[config.mk]
export PLATFORM = asap7
export DESIGN_NAME = ineq_sweep_ctrl_flat
export DESIGN_NICKNAME = d
export VERILOG_FILES = /design/src/rtl/ineq_sweep_ctrl_if.sv /design/src/rtl/ineq_sweep_ctrl.sv /design/src/flat_wrapper.sv
export SDC_FILE = /design/constraint.sdc
export NUM_CORES = 1
export LEC_CHECK = 0
export BUFFER_PORTS_ARGS = -buffer_cell BUFx2_ASAP7_75t_R
export CELL_PAD_IN_SITES_DETAIL_PLACEMENT = 1
export CELL_PAD_IN_SITES_GLOBAL_PLACEMENT = 2
export CORE_MARGIN = 1
export CORE_UTILIZATION = 33
export CORNER = TC
export DETAILED_ROUTE_END_ITERATION = 12
export GPL_ROUTABILITY_DRIVEN = 0
export PLACE_DENSITY_LB_ADDON = 0.1
export SYNTH_ARGS = -nofsm -noshare
export SYNTH_HDL_FRONTEND = slang
export SYNTH_SLANG_ARGS = --single-unit
export TNS_END_PERCENT = 50
[constraint.sdc]
# times in ps, capacitances in fF
create_clock -name clk -period 484 [get_ports clk]
set_clock_uncertainty 10 [all_clocks]
set_input_delay 48.4 -clock clk [delete_from_list [all_inputs] [get_ports clk]]
set_output_delay 48.4 -clock clk [all_outputs]
set_load 5 [all_outputs]
[src/rtl/ineq_sweep_ctrl_if.sv]
// Host/evaluator bundle for the standard-form sweep sequencer.
// slave  = the sequencer itself, master = host plus evaluator side.
interface ineq_sweep_ctrl_if #(
    parameter int NUM_W = 4,
    parameter int OUT_W = 3
);
    logic                          start;
    logic                          abort;
    logic [OUT_W*(2**NUM_W)-1:0]   exp_table;
    logic [NUM_W-1:0]              num;
    logic [OUT_W-1:0]              out_in;
    logic                          busy;
    logic                          done;
    logic                          pass;
    logic [NUM_W:0]                err_count;
    logic                          fail_valid;
    logic [NUM_W-1:0]              first_fail_num;

    modport slave (
        input  start, abort, exp_table, out_in,
        output num, busy, done, pass, err_count, fail_valid, first_fail_num
    );

    modport master (
        output start, abort, exp_table, out_in,
        input  num, busy, done, pass, err_count, fail_valid, first_fail_num
    );
endinterface

[src/rtl/ineq_sweep_ctrl.sv]
// Exhaustive self-check sequencer for a combinational standard-form evaluator.
// Drives every input code, waits SETTLE cycles, samples the evaluator output
// and compares it with the expected truth table.
//
// state     | meaning
// ----------+------------------------------------------------------------
// ST_IDLE   | waiting for start; results of the last sweep are held
// ST_SETTLE | num driven, settle counter running down to 1
// ST_SAMPLE | compare out_in with the expected entry, then advance or finish
module ineq_sweep_ctrl #(
    parameter int NUM_W  = 4,
    parameter int OUT_W  = 3,
    parameter int SETTLE = 2
) (
    input  logic              clk,
    input  logic              rst_n,
    ineq_sweep_ctrl_if.slave  bus
);

    typedef enum logic [1:0] {
        ST_IDLE   = 2'd0,
        ST_SETTLE = 2'd1,
        ST_SAMPLE = 2'd2
    } state_t;

    localparam logic [3:0]       SETTLE_L = 4'(SETTLE);
    localparam logic [NUM_W-1:0] LAST_NUM = {NUM_W{1'b1}};
    localparam logic [NUM_W-1:0] NUM_ONE  = NUM_W'(1);
    localparam logic [NUM_W:0]   ERR_ONE  = (NUM_W+1)'(1);
    // With no settle time the next code is sampled on the very next edge.
    localparam state_t           ST_AFTER_LOAD = (SETTLE == 0) ? ST_SAMPLE : ST_SETTLE;

    state_t           state_q;
    logic [3:0]       cnt_q;
    logic [NUM_W-1:0] num_q;
    logic             busy_q;
    logic             done_q;
    logic             pass_q;
    logic [NUM_W:0]   err_q;
    logic             fv_q;
    logic [NUM_W-1:0] ff_q;

    logic [OUT_W-1:0] exp_sel;
    logic             mismatch;

    // Expected entry for the code currently on the evaluator input.
    assign exp_sel  = bus.exp_table[int'(num_q)*OUT_W +: OUT_W];
    assign mismatch = (bus.out_in != exp_sel);

    // Sweep sequencer: state, settle timer, code drive and result capture.
    always_ff @(posedge clk or negedge rst_n) begin
        if (!rst_n) begin
            state_q <= ST_IDLE;
            cnt_q   <= 4'd0;
            num_q   <= '0;
            busy_q  <= 1'b0;
            done_q  <= 1'b0;
            pass_q  <= 1'b0;
            err_q   <= '0;
            fv_q    <= 1'b0;
            ff_q    <= '0;
        end else begin
            done_q <= 1'b0;
            case (state_q)
                ST_IDLE: begin
                    // abort has priority: start+abort together leaves results untouched
                    if (bus.start && !bus.abort) begin
                        num_q   <= '0;
                        busy_q  <= 1'b1;
                        pass_q  <= 1'b0;
                        err_q   <= '0;
                        fv_q    <= 1'b0;
                        ff_q    <= '0;
                        cnt_q   <= SETTLE_L;
                        state_q <= ST_AFTER_LOAD;
                    end
                end

                ST_SETTLE: begin
                    if (bus.abort) begin
                        busy_q  <= 1'b0;
                        num_q   <= '0;
                        state_q <= ST_IDLE;
                    end else begin
                        cnt_q <= cnt_q - 4'd1;
                        if (cnt_q == 4'd1) begin
                            state_q <= ST_SAMPLE;
                        end
                    end
                end

                ST_SAMPLE: begin
                    if (bus.abort) begin
                        // the comparison on an aborting edge is discarded
                        busy_q  <= 1'b0;
                        num_q   <= '0;
                        state_q <= ST_IDLE;
                    end else begin
                        if (mismatch) begin
                            err_q <= err_q + ERR_ONE;
                            if (!fv_q) begin
                                fv_q <= 1'b1;
                                ff_q <= num_q;
                            end
                        end
                        if (num_q == LAST_NUM) begin
                            busy_q  <= 1'b0;
                            done_q  <= 1'b1;
                            pass_q  <= (err_q == '0) && !mismatch;
                            num_q   <= '0;
                            state_q <= ST_IDLE;
                        end else begin
                            num_q   <= num_q + NUM_ONE;
                            cnt_q   <= SETTLE_L;
                            state_q <= ST_AFTER_LOAD;
                        end
                    end
                end

                default: begin
                    state_q <= ST_IDLE;
                    busy_q  <= 1'b0;
                    num_q   <= '0;
                end
            endcase
        end
    end

    assign bus.num            = num_q;
    assign bus.busy           = busy_q;
    assign bus.done           = done_q;
    assign bus.pass           = pass_q;
    assign bus.err_count      = err_q;
    assign bus.fail_valid     = fv_q;
    assign bus.first_fail_num = ff_q;

endmodule

[src/flat_wrapper.sv]
// flat-port wrapper written by rule: the top's interface ports become plain ports
module ineq_sweep_ctrl_flat 
#(
    parameter int NUM_W  = 4,
    parameter int OUT_W  = 3,
    parameter int SETTLE = 2
)
  (clk, rst_n, bus_start, bus_abort, bus_exp_table, bus_out_in, bus_num, bus_busy, bus_done, bus_pass, bus_err_count, bus_fail_valid, bus_first_fail_num);
  ineq_sweep_ctrl_if #(.NUM_W(NUM_W), .OUT_W(OUT_W)) bus_i ();
  input  logic clk;
  input  logic rst_n;
  input wire logic [$bits(bus_i.start)-1:0] bus_start;
  input wire logic [$bits(bus_i.abort)-1:0] bus_abort;
  input wire logic [$bits(bus_i.exp_table)-1:0] bus_exp_table;
  input wire logic [$bits(bus_i.out_in)-1:0] bus_out_in;
  output wire logic [$bits(bus_i.num)-1:0] bus_num;
  output wire logic [$bits(bus_i.busy)-1:0] bus_busy;
  output wire logic [$bits(bus_i.done)-1:0] bus_done;
  output wire logic [$bits(bus_i.pass)-1:0] bus_pass;
  output wire logic [$bits(bus_i.err_count)-1:0] bus_err_count;
  output wire logic [$bits(bus_i.fail_valid)-1:0] bus_fail_valid;
  output wire logic [$bits(bus_i.first_fail_num)-1:0] bus_first_fail_num;
  assign bus_i.start = bus_start;
  assign bus_i.abort = bus_abort;
  assign bus_i.exp_table = bus_exp_table;
  assign bus_i.out_in = bus_out_in;
  assign bus_num = bus_i.num;
  assign bus_busy = bus_i.busy;
  assign bus_done = bus_i.done;
  assign bus_pass = bus_i.pass;
  assign bus_err_count = bus_i.err_count;
  assign bus_fail_valid = bus_i.fail_valid;
  assign bus_first_fail_num = bus_i.first_fail_num;
  ineq_sweep_ctrl #(.NUM_W(NUM_W), .OUT_W(OUT_W), .SETTLE(SETTLE)) u_core (.clk(clk), .rst_n(rst_n), .bus(bus_i));
endmodule
==> impl_metrics.csv <==
group,metric,value,unit
sta,setup_violations,0,
cells_and_area,drive_gt1_share,44.1,%
min_path,holdCritStartpoint,"bus_abort",
setup_path,slowest_delay,105,ps
power_and_ir_drop,seqPwrFrac,38.5,%
place,dpl-instance-area,38.8,um2
yosys,yosysWarnings,1,
floorplanning,fp.coreArea,91.9,um2
route,viasPerCell,6.39,
cts,cts_setup_buffers,0,
yosys,yosysTopAreaCellShare,27.5,%
yosys,yosysSeqAreaShare,27.5,%
cells_and_area,fillCellCount,664,
global_route,grt_util_m3,13.8,%
global_route,use_m4,2.09,%
cells_and_area,diodes,0,
sta,period_share,88.7,%
sta,tns,0,ps
setup_path,startpoint_type,"register",
route,ant_nets,0,
min_path,worstHoldPathType,"input pin to register",
route,drt-initial-drc-count,93,
global_route,grt_pass1_vias,2800,
place,post-place-ws,62.1,ps
power_and_ir_drop,p_total,0.000140,W
cts,clockRootBuffer,"BUFx2",
yosys,syn_area_per_cell,0.123,um2
sta,fin_ws,54.5,ps
route,vias,2664,
setup_path,crit_slowest_cell,"DFFASRHQNx1",
yosys,synth_largest_area_cell,"DFFASRHQNx1",
cells_and_area,fin_nets,403,
yosys,yosysMostFrequentCell,"NAND2x1",
sta,tightest_slew,120,ps
cells_and_area,fin_area,39.2,um2
setup_path,path_cells,"BUFx3 -> NAND2x1 -> OA211x2 -> OA33x2 -> NAND3x1 -> AND4x1 -> AND3x1 -> AO22x2",
global_route,overflow,0,
setup_path,worst_ep_required_time,509,ps
place,place_hpwl,615,um
cts,cts.clk_slew.worst_paths,40,ps
cells_and_area,syn2layout_area_growth,23.8,%
power_and_ir_drop,power.leakage,30.5,nW
power_and_ir_drop,ir_worst_vdd,1.21,mV
min_path,hold_path_end,"u_core.state_q[1]$_DFFE_PN0P_",
setup_path,arrival,454,ps
power_and_ir_drop,p_sw,0.0000566,W
floorplanning,die_w,11.8,um
sta,fmax,2330,MHz
cts,htreeDepth,1,
yosys,synthCells,258,
route,wl,762,um
setup_path,crit_fanout,16,
floorplanning,core.rowCount,35,
yosys,synthFlopType,"DFFASRHQNx1",
yosys,synth-seq-cells,23,
floorplanning,die-area,139,um2
sta,slew_viol_final,0,
setup_path,cp-end-kind,"register",
place,port_buffers,71,
power_and_ir_drop,combPwrFrac,43.1,%
cells_and_area,register_area,8.72,um2
cts,cts.sinks,23,
yosys,synth_area_leaders,"DFFASRHQNx1 28%, NAND2x1 12%, OA211x2 7.0%",
sta,rsz0062_at_grt,"false",
cts,numCtsBuffers,3,
setup_path,path_class,"register to register",
setup_path,reg2regPathDepth,8,
route,routedWlPerCell,1.83,um
global_route,grt_max_degree,24,
sta,finalCriticalPeriod,429,ps
setup_path,r2r_slack,55,ps
flow_run,max_cap_viol_count,0,
yosys,syn_area,31.7,um2
floorplanning,start_util,34.5,%
power_and_ir_drop,p_clk_share,18.5,%
cts,clk_path_buf_depth,2,
route,first_pass_iters,3,
cells_and_area,multi_input_area,19.6,um2
cts,insertion_delay,50,ps
run_status,status,"completed",
sta,max-slew-margin-rel,62.6,%
power_and_ir_drop,internal_power,0.0000833,W
yosys,synth_cell_types,41,
setup_path,rr_startpoint,"u_core.bus.num[0]$_DFFE_PN0P_",
floorplanning,die_h,11.8,um
min_path,hold_path_depth,3,
floorplanning,ios,72,
global_route,gr-usage-m2,15.0,%
yosys,synthArstFlopShare,100,%
global_route,busiest_layer,"M2",
sta,hold_viol,0,
global_route,grt_usage,6.86,%
setup_path,timing.rr.end,"u_core.bus.pass$_DFFE_PN0P_",
yosys,synth.top_cells.by_count,"45 x NAND2x1, 37 x INVx1, 23 x DFFASRHQNx1, 19 x OA211x2, 15 x AO21x1",
power_and_ir_drop,swShare,40.5,%
global_route,grt_pass1_wl,1.24,mm
route,drc,0,
cts,cts_tree,"built",
power_and_ir_drop,p_per_area,3570,mW/mm2
==> worst max-delay path, delay by kind of cell, from the launching register on <==
kind	cells	cell delay [ps]
buf+inv	1	53
compound gates	3	105
simple gates	4	139
flops	1	105
==> registers in the layout, summed over array words and instances, names as in the netlist <==
name / count
u_core.bus.fail_valid: 1
u_core.bus.pass: 1
u_core.cnt_q: 4
u_core.bus.done: 1
u_core.bus.first_fail_num: 4
u_core.bus.num: 4
u_core.bus.busy: 1
u_core.state_q: 2
u_core.bus.err_count: 5
==> power groups by stage <==
stage               combinational (W)  clock [W]  sequential, W
floorplan                   0.0000499          0      0.0000528
global placement            0.0000602          0      0.0000553
global route                0.0000641  0.0000279      0.0000546
finish                      0.0000603  0.0000259      0.0000538
detailed placement          0.0000604          0      0.0000553
CTS                         0.0000608  0.0000268      0.0000539
==> per-layer routing <==
| metal | routed length (um) | vias up |
|---|---|---|
| M1 | - | 1059 |
| M2 | 299 | 1432 |
| M3 | 359 | 121 |
| M4 | 54 | 52 |
| M5 | 49 | 0 |
| M6 | 0 | 0 |
| M7 | 0 | - |
==> worst max-delay path by stage <==
stage | startpoint | end | cells past startpoint
floorplan | u_core.bus.num[1]$_DFFE_PN0P_ | u_core.bus.first_fail_num[0]$_DFFE_PN0P_ | 8
global placement | u_core.bus.num[0]$_DFFE_PN0P_ | u_core.bus.pass$_DFFE_PN0P_ | 8
detailed placement | u_core.bus.num[0]$_DFFE_PN0P_ | u_core.bus.first_fail_num[0]$_DFFE_PN0P_ | 7
CTS | u_core.bus.num[0]$_DFFE_PN0P_ | u_core.bus.pass$_DFFE_PN0P_ | 8
global route | u_core.bus.num[0]$_DFFE_PN0P_ | u_core.bus.pass$_DFFE_PN0P_ | 8
finish | u_core.bus.num[0]$_DFFE_PN0P_ | u_core.bus.pass$_DFFE_PN0P_ | 8
==> final cells by class <==
| type | instances | share of cell area, % |
|---|---|---|
| clock buffer | 4 | 0.744 |
| inverter | 41 | 4.76 |
| multi-input combinational | 180 | 50.0 |
| sequential | 23 | 22.3 |
| tap | 70 | 5.21 |
| tie | 23 | 2.57 |
| timing repair buffer | 76 | 14.4 |
==> cells by family (layout without fill, tap and decap cells) <==
kind of cell,Yosys count,count (layout),share of synthesized area (%)
buf+inv,54,121,10.4
flops,23,23,27.5
other cells,1,23,0.138
xor+xnor,2,2,1.01
compound gates,77,77,30.8
simple gates,101,101,30.1
==> cells in the final DEF, fill, tap and decap left out <==
cell	instances
AO31x2	7
NOR3x1	2
AND2x2	13
XOR2x2	1
AND4x1	4
NOR2x1	6
OR4x1	1
AND5x1	1
OR2x2	5
AO22x1	3
AO21x2	1
OAI21x1	3
OA21x2	6
AND3x1	14
AOI21x1	5
BUFx2	76
NAND2x2	1
BUFx6f	1
TIEHIx1	23
OR3x1	5
AO32x1	3
BUFx3	3
NAND3x2	1
AO32x2	4
AOI22x1	1
OR5x1	1
AO22x2	1
OA31x2	1
DFFASRHQNx1	23
OA33x2	4
NAND3x1	2
AO21x1	15
INVx3	1
INVx2	3
XNOR2x2	1
NAND2x1	45
AO33x2	4
INVx1	37
OA211x2	19
==> per-stage QoR <==
step,std cells,util [%],hold WS (ps)
after floorplan,280,-,17.2
after global placement,412,42.3,48.1
after detailed placement,412,42.3,49.6
after CTS,417,42.7,7.52
after global routing,417,42.7,6.84
final,417,42.7,9.46
==> timing repair <==
item,CTS,global route
endpoints found under the hold margin,23,0
hold buffers,1,0
gates resized for setup,0,0
Power figures use the tool's default switching activity.
